===== config.mk =====
export PLATFORM = asap7
export DESIGN_NAME = rx_frame_ctrl
export DESIGN_NICKNAME = d
export VERILOG_FILES = /design/src/rtl/rx_pkg.sv /design/src/rtl/rx_bit_timer.sv /design/src/rtl/rx_frame_ctrl.sv
export SDC_FILE = /design/constraint.sdc
export NUM_CORES = 1
export LEC_CHECK = 0
export BUFFER_PORTS_ARGS = -buffer_cell BUFx3_ASAP7_75t_R
export CORE_UTILIZATION = 51
export CORNER = BC
export DETAILED_ROUTE_END_ITERATION = 6
export PLACE_DENSITY = 0.73
export SYNTH_ARGS = -nofsm -noshare
export SYNTH_HDL_FRONTEND = slang
export SYNTH_SLANG_ARGS = --single-unit

===== constraint.sdc =====
# times in ps, capacitances in fF
create_clock -name clk -period 291 [get_ports clk]
set_input_delay 14.55 -clock clk [delete_from_list [all_inputs] [get_ports clk]]
set_output_delay 14.55 -clock clk [all_outputs]
set_load 2 [all_outputs]

===== src/rtl/rx_pkg.sv =====
// Shared state encoding and default timing constants for the wake-up receiver sequencer.
package rx_pkg;

  localparam int DEF_BIT_PERIOD   = 10000;
  localparam int DEF_SAMPLE_POINT = 5000;
  localparam int DEF_GUARD        = 200;
  localparam int DEF_FRAME_BITS   = 8;
  localparam int DEF_TIMEOUT_BITS = 4;
  localparam int DEF_CNT_W        = 14;

  typedef enum logic [1:0] {
    IDLE  = 2'd0,
    RUN   = 2'd1,
    DONE  = 2'd2,
    ABORT = 2'd3
  } state_t;

endpackage


===== src/rtl/rx_bit_timer.sv =====
// Bit-period counter aligned to rfin rises; fires the mid-bit shift strobe.
module rx_bit_timer
  import rx_pkg::*;
#(
  parameter int BIT_PERIOD   = DEF_BIT_PERIOD,
  parameter int SAMPLE_POINT = DEF_SAMPLE_POINT,
  parameter int GUARD        = DEF_GUARD,
  parameter int CNT_W        = DEF_CNT_W
) (
  input  logic clk,
  input  logic rst,
  input  logic i_start,
  input  logic i_rise,
  input  logic i_clr,
  output logic o_sh_en
);

  localparam logic [CNT_W-1:0] LAST_CNT   = CNT_W'(BIT_PERIOD - 1);
  localparam logic [CNT_W-1:0] LO_WIN     = CNT_W'(GUARD);
  localparam logic [CNT_W-1:0] HI_WIN     = CNT_W'(BIT_PERIOD - GUARD);
  localparam logic [CNT_W-1:0] SAMPLE_CNT = CNT_W'(SAMPLE_POINT);
  localparam logic [CNT_W-1:0] ONE        = CNT_W'(1);

  logic [CNT_W-1:0] r_cnt;
  logic             w_realign;

  // Rises close to a bit boundary pull the timer back into phase; others are noise.
  assign w_realign = i_rise && ((r_cnt >= HI_WIN) || ((r_cnt != '0) && (r_cnt <= LO_WIN)));

  always_ff @(posedge clk or posedge rst) begin
    if (rst) begin
      r_cnt <= '0;
    end else if (i_start) begin
      r_cnt <= ONE;
    end else if (i_clr) begin
      r_cnt <= '0;
    end else if (w_realign) begin
      r_cnt <= ONE;
    end else if (r_cnt == LAST_CNT) begin
      r_cnt <= '0;
    end else begin
      r_cnt <= r_cnt + ONE;
    end
  end

  assign o_sh_en = !i_clr && (r_cnt == SAMPLE_CNT);

endmodule


===== src/rtl/rx_frame_ctrl.sv =====
// Frame sequencer: detects the frame start, collects FRAME_BITS samples and
// reports either a complete frame or a silence timeout.
module rx_frame_ctrl
  import rx_pkg::*;
#(
  parameter int BIT_PERIOD   = DEF_BIT_PERIOD,
  parameter int SAMPLE_POINT = DEF_SAMPLE_POINT,
  parameter int GUARD        = DEF_GUARD,
  parameter int FRAME_BITS   = DEF_FRAME_BITS,
  parameter int TIMEOUT_BITS = DEF_TIMEOUT_BITS,
  parameter int CNT_W        = DEF_CNT_W
) (
  input  logic                  clk,
  input  logic                  rst,
  input  logic                  en,
  input  logic                  rfin,
  input  logic                  sync_state,
  output logic                  sh_en,
  output logic [FRAME_BITS-1:0] frame_data,
  output logic                  frame_valid,
  output logic                  timeout,
  output logic                  busy
);

  localparam int IDX_W = (FRAME_BITS > 1) ? $clog2(FRAME_BITS) : 1;
  localparam int ZR_W  = $clog2(TIMEOUT_BITS + 1);
  localparam logic [IDX_W-1:0] LAST_IDX = IDX_W'(FRAME_BITS - 1);
  localparam logic [ZR_W-1:0]  ZR_LIMIT = ZR_W'(TIMEOUT_BITS);

  state_t                  r_state;
  state_t                  w_state_next;
  logic                    r_rfin_d;
  logic [FRAME_BITS-1:0]   r_frame;
  logic [IDX_W-1:0]        r_bit_idx;
  logic [ZR_W-1:0]         r_zero_run;
  logic [ZR_W-1:0]         w_zero_run_next;
  logic                    w_rise;
  logic                    w_start;
  logic                    w_clr;
  logic                    w_sh_en;
  logic                    w_last_bit;

  assign w_rise          = rfin & ~r_rfin_d;
  assign w_start         = en & w_rise & ((r_state == IDLE) || (r_state == DONE));
  assign w_clr           = ~en | (r_state != RUN);
  assign w_zero_run_next = sync_state ? '0 : r_zero_run + ZR_W'(1);
  assign w_last_bit      = (r_bit_idx == LAST_IDX);

  rx_bit_timer #(
    .BIT_PERIOD   (BIT_PERIOD),
    .SAMPLE_POINT (SAMPLE_POINT),
    .GUARD        (GUARD),
    .CNT_W        (CNT_W)
  ) u_bit_timer (
    .clk     (clk),
    .rst     (rst),
    .i_start (w_start),
    .i_rise  (w_rise),
    .i_clr   (w_clr),
    .o_sh_en (w_sh_en)
  );

  always_ff @(posedge clk or posedge rst) begin
    if (rst) r_state <= IDLE;
    else     r_state <= w_state_next;
  end

  always_comb begin
    w_state_next = r_state;
    frame_valid  = 1'b0;
    timeout      = 1'b0;
    busy         = (r_state != IDLE);
    case (r_state)
      IDLE:  if (w_rise) w_state_next = RUN;
      RUN: begin
        // The final bit completes the frame even if it also ends a zero run.
        if (w_sh_en) begin
          if (w_last_bit)                       w_state_next = DONE;
          else if (w_zero_run_next == ZR_LIMIT) w_state_next = ABORT;
        end
      end
      DONE: begin
        frame_valid  = en;
        w_state_next = w_rise ? RUN : IDLE;
      end
      ABORT: begin
        timeout      = en;
        w_state_next = IDLE;
      end
      default: w_state_next = IDLE;
    endcase
    if (!en) w_state_next = IDLE;
  end

  always_ff @(posedge clk or posedge rst) begin
    if (rst) begin
      r_rfin_d   <= 1'b0;
      r_frame    <= '0;
      r_bit_idx  <= '0;
      r_zero_run <= '0;
    end else begin
      r_rfin_d <= rfin;
      if (w_sh_en) begin
        r_frame    <= {r_frame[FRAME_BITS-2:0], sync_state};
        r_bit_idx  <= w_last_bit ? '0 : r_bit_idx + IDX_W'(1);
        r_zero_run <= w_zero_run_next;
      end else if (w_clr) begin
        r_bit_idx  <= '0;
        r_zero_run <= '0;
      end
    end
  end

  assign sh_en      = w_sh_en;
  assign frame_data = r_frame;

endmodule

===== asap7_excerpts/config.mk =====
# From asap7/config.mk (excerpt)
# A value set with ?= is a default, which the design's own settings replace.
export DONT_USE_CELLS          = *x1p*_ASAP7* *xp*_ASAP7*
export DONT_USE_CELLS          += SDF* ICG*
export IO_PLACER_H             ?= M4
export IO_PLACER_V             ?= M5
export MIN_ROUTING_LAYER       ?= M2
export MIN_CLK_ROUTING_LAYER   ?= M4
export MAX_ROUTING_LAYER       ?= M7

===== asap7_excerpts/tech.lef =====
# From asap7/lef/asap7_tech_1x_201209.lef (excerpt)
LAYER M2
  TYPE ROUTING ;
  DIRECTION HORIZONTAL ;
  WIDTH 0.018 ;
  PITCH 0.045 0.036 ;
END M2
LAYER M3
  TYPE ROUTING ;
  DIRECTION VERTICAL ;
  PITCH 0.036 ;
  WIDTH 0.018 ;
END M3
LAYER M4
  TYPE ROUTING ;
  DIRECTION HORIZONTAL ;
  PITCH 0.048 ;
  WIDTH 0.024 ;
END M4
LAYER M5
  TYPE ROUTING ;
  DIRECTION VERTICAL ;
  PITCH 0.048 ;
  WIDTH 0.024 ;
END M5
LAYER M6
  TYPE ROUTING ;
  DIRECTION HORIZONTAL ;
  PITCH 0.064 ;
  WIDTH 0.032 ;
END M6
LAYER M7
  TYPE ROUTING ;
  DIRECTION VERTICAL ;
  PITCH 0.064 ;
  WIDTH 0.032 ;
  TYPE ROUTING ;
  DIRECTION VERTICAL ;
END M7
# From asap7/lef/asap7sc7p5t_28_R_1x_220121a.lef (excerpt)
SITE asap7sc7p5t
  CLASS CORE ;
  SIZE 0.054 BY 0.270 ;
END asap7sc7p5t

===== asap7_excerpts/setRC.tcl =====
# From asap7/setRC.tcl (excerpt)
# kohm/um and fF/um, for estimates until the routed wires are extracted.
set_layer_rc -layer M2 -resistance 4.62311E-02 -capacitance 1.84542E-01
set_layer_rc -layer M3 -resistance 3.63251E-02 -capacitance 1.53955E-01
set_layer_rc -layer M4 -resistance 2.03083E-02 -capacitance 1.89434E-01
set_layer_rc -layer M5 -resistance 1.93005E-02 -capacitance 1.71593E-01
set_layer_rc -layer M6 -resistance 1.18619E-02 -capacitance 1.76146E-01
set_layer_rc -layer M7 -resistance 1.25311E-02 -capacitance 1.47030E-01
set_wire_rc -signal -resistance 3.23151E-02 -capacitance 1.73323E-01
set_wire_rc -clock -resistance 5.13971E-02 -capacitance 1.44549E-01

===== asap7_excerpts/cells.lib =====
/* Parts of the Liberty data used for synthesis and timing (excerpt, values as in the source).
   Cells: for some kinds of gate, the type with the most total area after synthesis. It also covers
   part of the worst setup path after synthesis. Some of that path's arcs have their delay table, in
   full. All files have the units and conditions of the first. Everything else is left out. */
/* asap7/lib/NLDM/asap7sc7p5t_INVBUF_RVT_FF_nldm_220122.lib.gz */
library (asap7sc7p5t_INVBUF_RVT_FF_nldm_211120) {
  delay_model : table_lookup;
  capacitive_load_unit (1,ff);
  leakage_power_unit : "1pW";
  time_unit : "1ps";
  voltage_unit : "1V";
  nom_temperature : 0;
  nom_voltage : 0.77;
  operating_conditions (PVT_0P77V_0C) {
    process : 1;
    temperature : 0;
    voltage : 0.77;
  }
  lu_table_template (delay_template_7x7_x1) {
    variable_1 : input_net_transition;
    variable_2 : total_output_net_capacitance;
  }
  cell (BUFx6f_ASAP7_75t_R) {
    area : 0.1458;
    pin (Y) {
      direction : output;
      function : "A";
      max_capacitance : 184.32;
      timing () {
        related_pin : "A";
        timing_sense : positive_unate;
        timing_type : combinational;
        cell_fall (delay_template_7x7_x1) {
          index_1 ("5, 10, 20, 40, 80, 160, 320");
          index_2 ("2.88, 5.76, 11.52, 23.04, 46.08, 92.16, 184.32");
          values ( \
            "11.6621, 13.293, 16.0337, 20.8956, 30.1405, 48.369, 84.7359", \
            "13.3651, 14.9841, 17.745, 22.5971, 31.841, 50.0699, 86.4332", \
            "16.4406, 18.0847, 20.795, 25.6444, 34.9128, 53.1437, 89.5148", \
            "20.8547, 22.59, 25.426, 30.38, 39.6808, 57.9089, 94.2168", \
            "27.0463, 28.9333, 31.9833, 37.1106, 46.4456, 64.7215, 101.006", \
            "35.7222, 37.8226, 41.1084, 46.4533, 55.8543, 74.0139, 110.301", \
            "48.2373, 50.5824, 54.2681, 60.1279, 69.7688, 87.9994, 124.265" \
          );
        }
      }
    }
    pin (A) {
      direction : input;
      capacitance : 1.33316;
    }
  }
}
/* asap7/lib/NLDM/asap7sc7p5t_OA_RVT_FF_nldm_211120.lib.gz */
library (asap7sc7p5t_OA_RVT_FF_nldm_211120) {
  cell (OAI21x1_ASAP7_75t_R) {
    area : 0.11664;
    leakage_power () {
      value : 91.5746;
    }
    pin (Y) {
      direction : output;
      function : "(!A1 * !A2) + (!B)";
      max_capacitance : 46.08;
    }
    pin (A1) {
      direction : input;
      capacitance : 1.23921;
    }
    pin (A2) {
      direction : input;
      capacitance : 1.07892;
    }
    pin (B) {
      direction : input;
      capacitance : 1.37889;
    }
  }
}
/* asap7/lib/NLDM/asap7sc7p5t_SIMPLE_RVT_FF_nldm_211120.lib.gz */
library (asap7sc7p5t_SIMPLE_RVT_FF_nldm_250407) {
  lu_table_template (delay_template_7x7) {
    variable_1 : input_net_transition;
    variable_2 : total_output_net_capacitance;
  }
  cell (AND2x2_ASAP7_75t_R) {
    area : 0.08748;
    pin (Y) {
      direction : output;
      function : "(A * B)";
      max_capacitance : 92.16;
      timing () {
        related_pin : "B";
        timing_sense : positive_unate;
        timing_type : combinational;
        cell_rise (delay_template_7x7) {
          index_1 ("5, 10, 20, 40, 80, 160, 320");
          index_2 ("1.44, 2.88, 5.76, 11.52, 23.04, 46.08, 92.16");
          values ( \
            "14.5526, 17.064, 21.3821, 29.3052, 44.6323, 75.0805, 135.871", \
            "16.0074, 18.5079, 22.8394, 30.7643, 46.0984, 76.553, 137.348", \
            "18.674, 21.1732, 25.5252, 33.439, 48.7714, 79.2408, 140.036", \
            "22.2, 24.7497, 29.1523, 37.1895, 52.5519, 83.0027, 143.811", \
            "26.787, 29.3834, 33.8191, 41.8233, 57.2419, 87.7866, 148.593", \
            "32.2677, 35.0826, 39.6322, 47.6557, 62.9111, 93.4601, 154.605", \
            "38.3376, 41.5458, 46.4652, 54.6509, 69.957, 100.328, 161.188" \
          );
        }
      }
    }
    pin (A) {
      direction : input;
      capacitance : 0.565527;
    }
    pin (B) {
      direction : input;
      capacitance : 0.577011;
    }
  }
  cell (AND3x1_ASAP7_75t_R) {
    area : 0.08748;
    cell_leakage_power : 64.4823;
    leakage_power () {
      value : 64.4823;
    }
    pin (Y) {
      direction : output;
      function : "(A * B * C)";
      max_capacitance : 46.08;
    }
    pin (A) {
      direction : input;
      capacitance : 0.653322;
    }
    pin (B) {
      direction : input;
      capacitance : 0.612447;
    }
    pin (C) {
      direction : input;
      capacitance : 0.645417;
    }
  }
  cell (NAND2x1_ASAP7_75t_R) {
    area : 0.08748;
    cell_leakage_power : 73.0228;
    leakage_power () {
      value : 73.0228;
    }
    pin (Y) {
      direction : output;
      function : "(!A) + (!B)";
      max_capacitance : 46.08;
    }
    pin (A) {
      direction : input;
      capacitance : 1.07898;
    }
    pin (B) {
      direction : input;
      capacitance : 1.08055;
    }
  }
  cell (OR5x2_ASAP7_75t_R) {
    area : 0.13122;
    pin (Y) {
      direction : output;
      function : "(A) + (B) + (C) + (D) + (E)";
      max_capacitance : 92.16;
      timing () {
        related_pin : "D";
        timing_sense : positive_unate;
        timing_type : combinational;
        cell_fall (delay_template_7x7) {
          index_1 ("5, 10, 20, 40, 80, 160, 320");
          index_2 ("1.44, 2.88, 5.76, 11.52, 23.04, 46.08, 92.16");
          values ( \
            "38.2493, 41.8327, 47.5562, 56.7978, 72.3938, 100.468, 154.432", \
            "39.2155, 42.8022, 48.5231, 57.7645, 73.332, 101.43, 155.408", \
            "40.8658, 44.4456, 50.171, 59.4132, 74.9907, 103.089, 157.067", \
            "43.7993, 47.3673, 53.0912, 62.3379, 77.9038, 106.011, 159.982", \
            "48.2114, 51.8557, 57.7138, 67.0697, 82.8263, 111.019, 164.975", \
            "55.3153, 59.1261, 65.1318, 74.7243, 90.7637, 119.141, 173.311", \
            "67.7829, 71.8573, 78.2082, 88.2303, 104.644, 133.37, 187.671" \
          );
        }
      }
    }
    pin (A) {
      direction : input;
      capacitance : 0.567263;
    }
    pin (B) {
      direction : input;
      capacitance : 0.522543;
    }
    pin (C) {
      direction : input;
      capacitance : 0.520554;
    }
    pin (D) {
      direction : input;
      capacitance : 0.52043;
    }
    pin (E) {
      direction : input;
      capacitance : 0.562403;
    }
  }
}
/* asap7/lib/NLDM/asap7sc7p5t_SEQ_RVT_FF_nldm_220123.lib */
library (asap7sc7p5t_SEQ_RVT_FF_nldm_220123) {
  cell (DFFASRHQNx1_ASAP7_75t_R) {
    area : 0.37908;
    leakage_power () {
      value : 190.671;
    }
    pin (QN) {
      direction : output;
      function : "IQN";
      max_capacitance : 46.08;
    }
    pin (CLK) {
      direction : input;
      capacitance : 0.503152;
    }
    pin (D) {
      direction : input;
      capacitance : 0.623429;
    }
    pin (RESETN) {
      direction : input;
      capacitance : 0.802909;
    }
    pin (SETN) {
      direction : input;
      capacitance : 1.16446;
    }
    ff (IQN,IQNN) {
      clear : "!SETN";
      clocked_on : "CLK";
      next_state : "!D";
      preset : "!RESETN";
    }
  }
}

Yosys cells after proc, flatten, opt, wreduce, memory -nomap -nowiden:

Index checks and enable logic that the tools add are counted.

* add/sub/neg operators: 3
* $lt $le $gt $ge: 2
* equal/unequal tests: 11
* muxes and demuxes: 18
* bitwise operators: 6
* reduce and logical (&&, ||, !) cells: 11

Operator list (count)
* $mux W14: 4
* $mux W3: 5
* $add A14 B1 Y14 const B: 1
* $eq A14 B13 Y1 const B: 1
* $eq A14 B14 Y1 const B: 1
* $ge A14 B14 Y1 const B: 1
* $le A14 B8 Y1 const B: 1
* $reduce_bool A14 Y1: 1
* $mux W2: 5
* $pmux W2 S4: 1
* $add A3 B1 Y3 const B: 2
* $eq A3 B3 Y1 const B: 2
* $eq A2 B2 Y1 const B: 2
* $ne A4 B4 Y1 const B: 1
* $reduce_bool A2 Y1: 2
* $and A1 B1 Y1: 3
* $logic_and A1 B1 Y1: 3
* $mux W1: 3
* $ne A3 B2 Y1 const B: 1
* $ne A3 B3 Y1 const B: 1
* $reduce_and A3 Y1: 1
* $eq A2 B1 Y1 const B: 1
* $logic_not A2 Y1: 1
* $logic_or A1 B1 Y1: 2
* other kinds (4): 5

* bits in registers: 31
* bits of input ports: 5
* logic and storage cells: 57

Depth between registers and ports, before layout:

* word-level depth: 8
* depth in mapped cells: 8
* depth with buffers taken out: 5

Hierarchy:

Synthesis repeated with hierarchy kept, for this count alone.

* cells, all modules: 178
* area total of the unflattened synthesis: 25.471 um2

Modules (own cells, without submodules)
* rx_bit_timer: times used 1, cells each 89, area each 12.787 um2
* rx_frame_ctrl: times used 1, cells each 89, area each 12.685 um2

Worst setup path after synthesis:

Ideal clock, no wire load.

* path type: reg2reg
* start point: reg u_bit_timer.r_cnt[3]
* end point: reg u_bit_timer.r_cnt[9]
* data arrival time: 200.0 ps
* required time: 276.4 ps
* path slack: 76.4 ps
* stages on the path, launching flop included: 7
* path buffers: 1
* clock period less this slack: 214.6 ps
* cells stage by stage: DFFASRHQNx1 BUFx6f OR5x2 OR3x2 OR3x1 XOR2x2 AND2x2

* longest elaborated chain between the ends: 7
* elaborated cells between the ends (all ways): 12

Ends and longest elaborated chain
* start: declaration: RTL line rx_bit_timer.sv:24 `logic [CNT_W-1:0] r_cnt;`
* start signal: assignment: RTL line rx_bit_timer.sv:42 `r_cnt <= r_cnt + ONE;`
* $le A14 B8 Y1 / $reduce_bool A14 Y1 (equally long branches): RTL line rx_bit_timer.sv:28 `assign w_realign = i_rise && ((r_cnt >= HI_WIN) || ((r_cnt != '0) && (r_cnt <= LO_WIN)));`
* $logic_and A1 B1 Y1: RTL line rx_bit_timer.sv:28
* $logic_or A1 B1 Y1: RTL line rx_bit_timer.sv:28
* $logic_and A1 B1 Y1: RTL line rx_bit_timer.sv:28
* $mux W14 *: RTL line rx_bit_timer.sv:37 `end else if (w_realign) begin`
* $mux W14 *: RTL line rx_bit_timer.sv:35 `end else if (i_clr) begin`
* $mux W14 *: RTL line rx_bit_timer.sv:33 `end else if (i_start) begin`

Mark *: on every way between the ends. The rest lies on a longest branch, timed or not.
A chain may end at the register's enable or synchronous reset.

Worst setup path after layout:

* start point: reg u_bit_timer.r_cnt[11]
* end point: out sh_en

* longest elaborated chain between the ends: 2

Ends and longest elaborated chain
* $eq A14 B13 Y1: RTL line rx_bit_timer.sv:46 `assign o_sh_en = !i_clr && (r_cnt == SAMPLE_CNT);`
* $logic_and A1 B1 Y1: RTL line rx_bit_timer.sv:46
* end: declaration: RTL line rx_frame_ctrl.sv:18 `output logic sh_en,`

Every way passes these cells.

The excerpt's cells in the synthesized netlist:

Instances and area
* DFFASRHQNx1: count 31, total area 11.751 um2
* NAND2x1: count 19, total area 1.662 um2
* OAI21x1: count 11, total area 1.283 um2
* AND3x1: count 13, total area 1.137 um2
* AND2x2: count 7, total area 0.612 um2
* BUFx6f: count 1, total area 0.146 um2
* OR5x2: count 1, total area 0.131 um2
* other types (27): count 92, total area 8.558 um2
* all cells: count 175, total area 25.282 um2

Worst setup path after synthesis, arc by arc:

Ideal clock, no wire load.

* path type: reg2reg
* launch clock arrival: 0.0 ps

Arcs
* DFFASRHQNx1: pins CLK -> QN, transitions rise -> fall, slew at the input 0.0 ps, fanout 1, output load 1.33 fF, arc delay 38.3 ps
* BUFx6f: pins A -> Y, transitions fall -> fall, slew at the input 18.3 ps, fanout 7, output load 6.18 fF, arc delay 17.8 ps
* OR5x2: pins D -> Y, transitions fall -> fall, slew at the input 8.9 ps, fanout 5, output load 4.01 fF, arc delay 44.8 ps
* OR3x2: pins C -> Y, transitions fall -> fall, slew at the input 21.1 ps, fanout 4, output load 3.30 fF, arc delay 30.8 ps
* OR3x1: pins C -> Y, transitions fall -> fall, slew at the input 15.0 ps, fanout 3, output load 2.81 fF, arc delay 28.1 ps
* XOR2x2: pins B -> Y, transitions fall -> rise, slew at the input 19.2 ps, fanout 1, output load 0.58 fF, arc delay 26.5 ps
* AND2x2: pins B -> Y, transitions rise -> rise, slew at the input 6.9 ps, fanout 1, output load 0.62 fF, arc delay 13.7 ps

* data arrival time: 200.0 ps
* required time: 276.4 ps
* path slack: 76.4 ps

==> flow_summary.json <==
{
  "firstDrtPassIters": 2,
  "yosysWarnings": 1,
  "htreeDepth": 2,
  "use_m3_pct": 14.4,
  "cts-buffers-inserted": 5,
  "slew_headroom_pct": 42.1,
  "netlist_area_um2": 25.3,
  "cts-root-buf": "BUFx2",
  "grt_pass1_wl_um": 703,
  "wl_m2_um": 147,
  "use_m2_pct": 14.3,
  "core_area_um2": 47.0,
  "finalSetupViolCount": 0,
  "critPathSlowestCell": "DFFASRHQNx1",
  "cp-start-kind": "register",
  "vias_per_cell": 6.13,
  "port_buffers": 16,
  "area_growth_pct": 16.5,
  "synth_seq_cells": 31,
  "drc_errors": 0,
  "grt_pass1_vias": 1613,
  "cts_tree": "built",
  "peakVddDrop_mv": 1.72,
  "max_cap_viol_count": 0,
  "avgSynthCellArea_um2": 0.144,
  "clk_path_buf_depth": 2,
  "tns_ps": 0,
  "cts_resized": 0,
  "die_x_um": 9.04,
  "diodes": 0,
  "fillers": 243,
  "postCtsSetupRepairBufs": 0,
  "ys_seq_area_share_pct": 46.5,
  "slowest_delay_ps": 58,
  "grt_max_degree": 32,
  "hold_buffers": 4,
  "nNetsFinal": 225,
  "track_usage_pct": 6.89,
  "wl_m4_um": 31,
  "cp_num_buf_inv": 2,
  "fmax_ghz": 4.12,
  "cp_max_fo": 10,
  "fin_util_pct": 62.6,
  "start_util_pct": 53.8,
  "crit_type": "register to primary output",
  "use_m4_pct": 2.50,
  "gp_congestion": 0.517,
  "drv_slew": 0,
  "cp-end-kind": "primary output",
  "drt_wl_total_um": 407,
  "cts_sinks": 31,
  "rsz0062_at_grt": "false",
  "dieArea_um2": 81.7,
  "drive_above_1_share_pct": 26.2,
  "p_leak_nw": 13.3,
  "critPathRequiredTime_ps": 276,
  "dr_total_vias": 1662,
  "clk_pin_slew_ps": 21,
  "path_common_cell": "OR4x1",
  "row_count": 25,
  "insertion_delay_ps": 36,
  "fp.dieH_um": 9.04,
  "path_cells": "INVx1 > OR4x1 > OR4x1 > NOR2x1 > BUFx3",
  "gr-total-overflow": 0,
  "fin_crit_sh_pct": 83.5,
  "ant_nets": 0,
  "skew_ps": 2.87,
  "drt_first_iter_violations": 46,
  "status": "complete, no violations",
  "hpwlAfterDp_um": 302,
  "finalCriticalPeriod_ps": 243,
  "hold_class": "input port to register",
  "wire_per_inst_um": 1.50,
  "wl_m3_um": 215,
  "ios": 17,
  "tightest_slew_ps": 185,
  "busiest_layer": "M3",
  "p_per_area_mw_per_mm2": 8380,
  "hold_violations": 0,
  "yosysUniqueCellTypes": 34,
  "synth_cells": 175,
  "cp.arrival_ps": 228,
  "cp_top_family": "simple AND/OR/NAND/NOR gates"
}
[state kept, by name (all words and copies together) (netlist names)]
name               count
u_bit_timer.r_cnt     14
r_rfin_d               1
r_bit_idx              3
r_state                2
frame_data             8
r_zero_run             3
[power by group]
group	internal (W)	switching (W)	leakage (nW)	total (W)
sequential	0.000103	0.00000375	3.28	0.000106
clock	0.0000549	0.0000533	0.533	0.000108
combinational	0.0000130	0.0000192	9.48	0.0000322
[stage by stage]
stage | hold slack, ps | area, µm² | worst slack (ps) | std cells | total power, W
finish | 3.47 | 29.5 | 48.1 | 271 | 0.000247
global route | 1.07 | 29.5 | 38.7 | 271 | 0.000255
CTS | 2.19 | 29.5 | 47.7 | 271 | 0.000248
detailed placement | 15.5 | 28.4 | 52.6 | 259 | 0.000141
global placement | 15.3 | 28.4 | 58.2 | 259 | 0.000140
floorplan | 4.58 | 26.6 | 76.4 | 205 | 0.000133
[synthesized netlist by cell type]
cell type	number	share of area, %
AND2x2	7	2.4
AND2x4	1	0.58
AND3x1	13	4.5
AND4x1	2	0.81
AO21x1	3	1.0
AO221x1	1	0.58
AO32x1	1	0.46
AOI21x1	3	1.4
AOI22x1	1	0.58
BUFx2	7	2.0
BUFx3	3	1.0
BUFx4f	1	0.46
BUFx6f	1	0.58
DFFASRHQNx1	31	46
INVx1	20	3.5
NAND2x1	19	6.6
NAND3x1	2	1.3
NOR2x1	5	1.7
NOR3x1	1	0.63
OA211x2	1	0.46
OA21x2	9	3.6
OAI21x1	11	5.1
OAI22x1	1	0.58
OR2x2	3	1.0
OR3x1	8	2.8
OR3x2	1	0.40
OR4x1	6	2.4
OR4x2	1	0.46
OR5x1	3	1.4
OR5x2	1	0.52
TIEHIx1	1	0.17
XNOR2x1	1	0.69
XNOR2x2	2	1.3
XOR2x2	4	2.5
[logic make-up after synthesis]
| kind of cell | after synthesis | share of synthesized area (%) |
|---|---|---|
| AND/OR/NAND/NOR | 73 | 27.5 |
| XOR/XNOR | 7 | 4.50 |
| other | 1 | 0.173 |
| buffers and inverters | 32 | 7.55 |
| AO/OA/AOI/OAI | 31 | 13.8 |
| flip-flops | 31 | 46.5 |
[worst paths after layout]
check	to	slack, ps	start	cells past startpoint
worst max-delay path	sh_en	48	u_bit_timer.r_cnt[11]	5
worst min-delay path	r_state[0]	3	en	3
worst max register to register	frame_data[1]	49	u_bit_timer.r_cnt[0]	5
worst min register to register	r_zero_run[0]	48	r_zero_run[0]	1
max in group asynchronous	u_bit_timer.r_cnt[2]	240	rst	2
min in group asynchronous	u_bit_timer.r_cnt[11]	24	rst	2
[metal layers]
layer,vias up,share of wire (%)
M5,0,2.9
M2,932,36
M7,-,0
M4,16,7.6
M6,0,0
M3,73,53
M1,641,-
[cell usage in the layout (no fill, tap or decap), types with 2 or more instances in the layout]
cell / synthesis / routed
AND2x2: 7 / 7
AND3x1: 13 / 13
AND4x1: 2 / 2
AO21x1: 3 / 3
AOI21x1: 3 / 3
BUFx2: 7 / 11
BUFx3: 3 / 16
DFFASRHQNx1: 31 / 31
INVx1: 20 / 20
NAND2x1: 19 / 19
NAND3x1: 2 / 2
NOR2x1: 5 / 5
OA21x2: 9 / 9
OAI21x1: 11 / 11
OR2x2: 3 / 3
OR3x1: 8 / 8
OR4x1: 6 / 6
OR5x1: 3 / 3
TIEHIx1: 1 / 31
XNOR2x2: 2 / 2
XOR2x2: 4 / 4
[worst reg2reg max path, stage by stage, from the launching register on]
cell and delay (ps):
DFFASRHQNx1 63, NAND3x1 20, OR5x1 38, OR4x1 67, NAND2x1 24, OA21x2 18
[cell type report]
type                       instances  area [µm²]  area share [%]
inverter                          20       0.875            2.97
tap                               50        1.46            4.95
sequential                        31        11.8            39.9
tie                               31        1.36            4.60
clock buffer                       8       0.744            2.52
multi-input combinational        111        11.6            39.3
timing repair buffer              20        1.69            5.74
No activity file was read; power rests on OpenSTA's default activity.
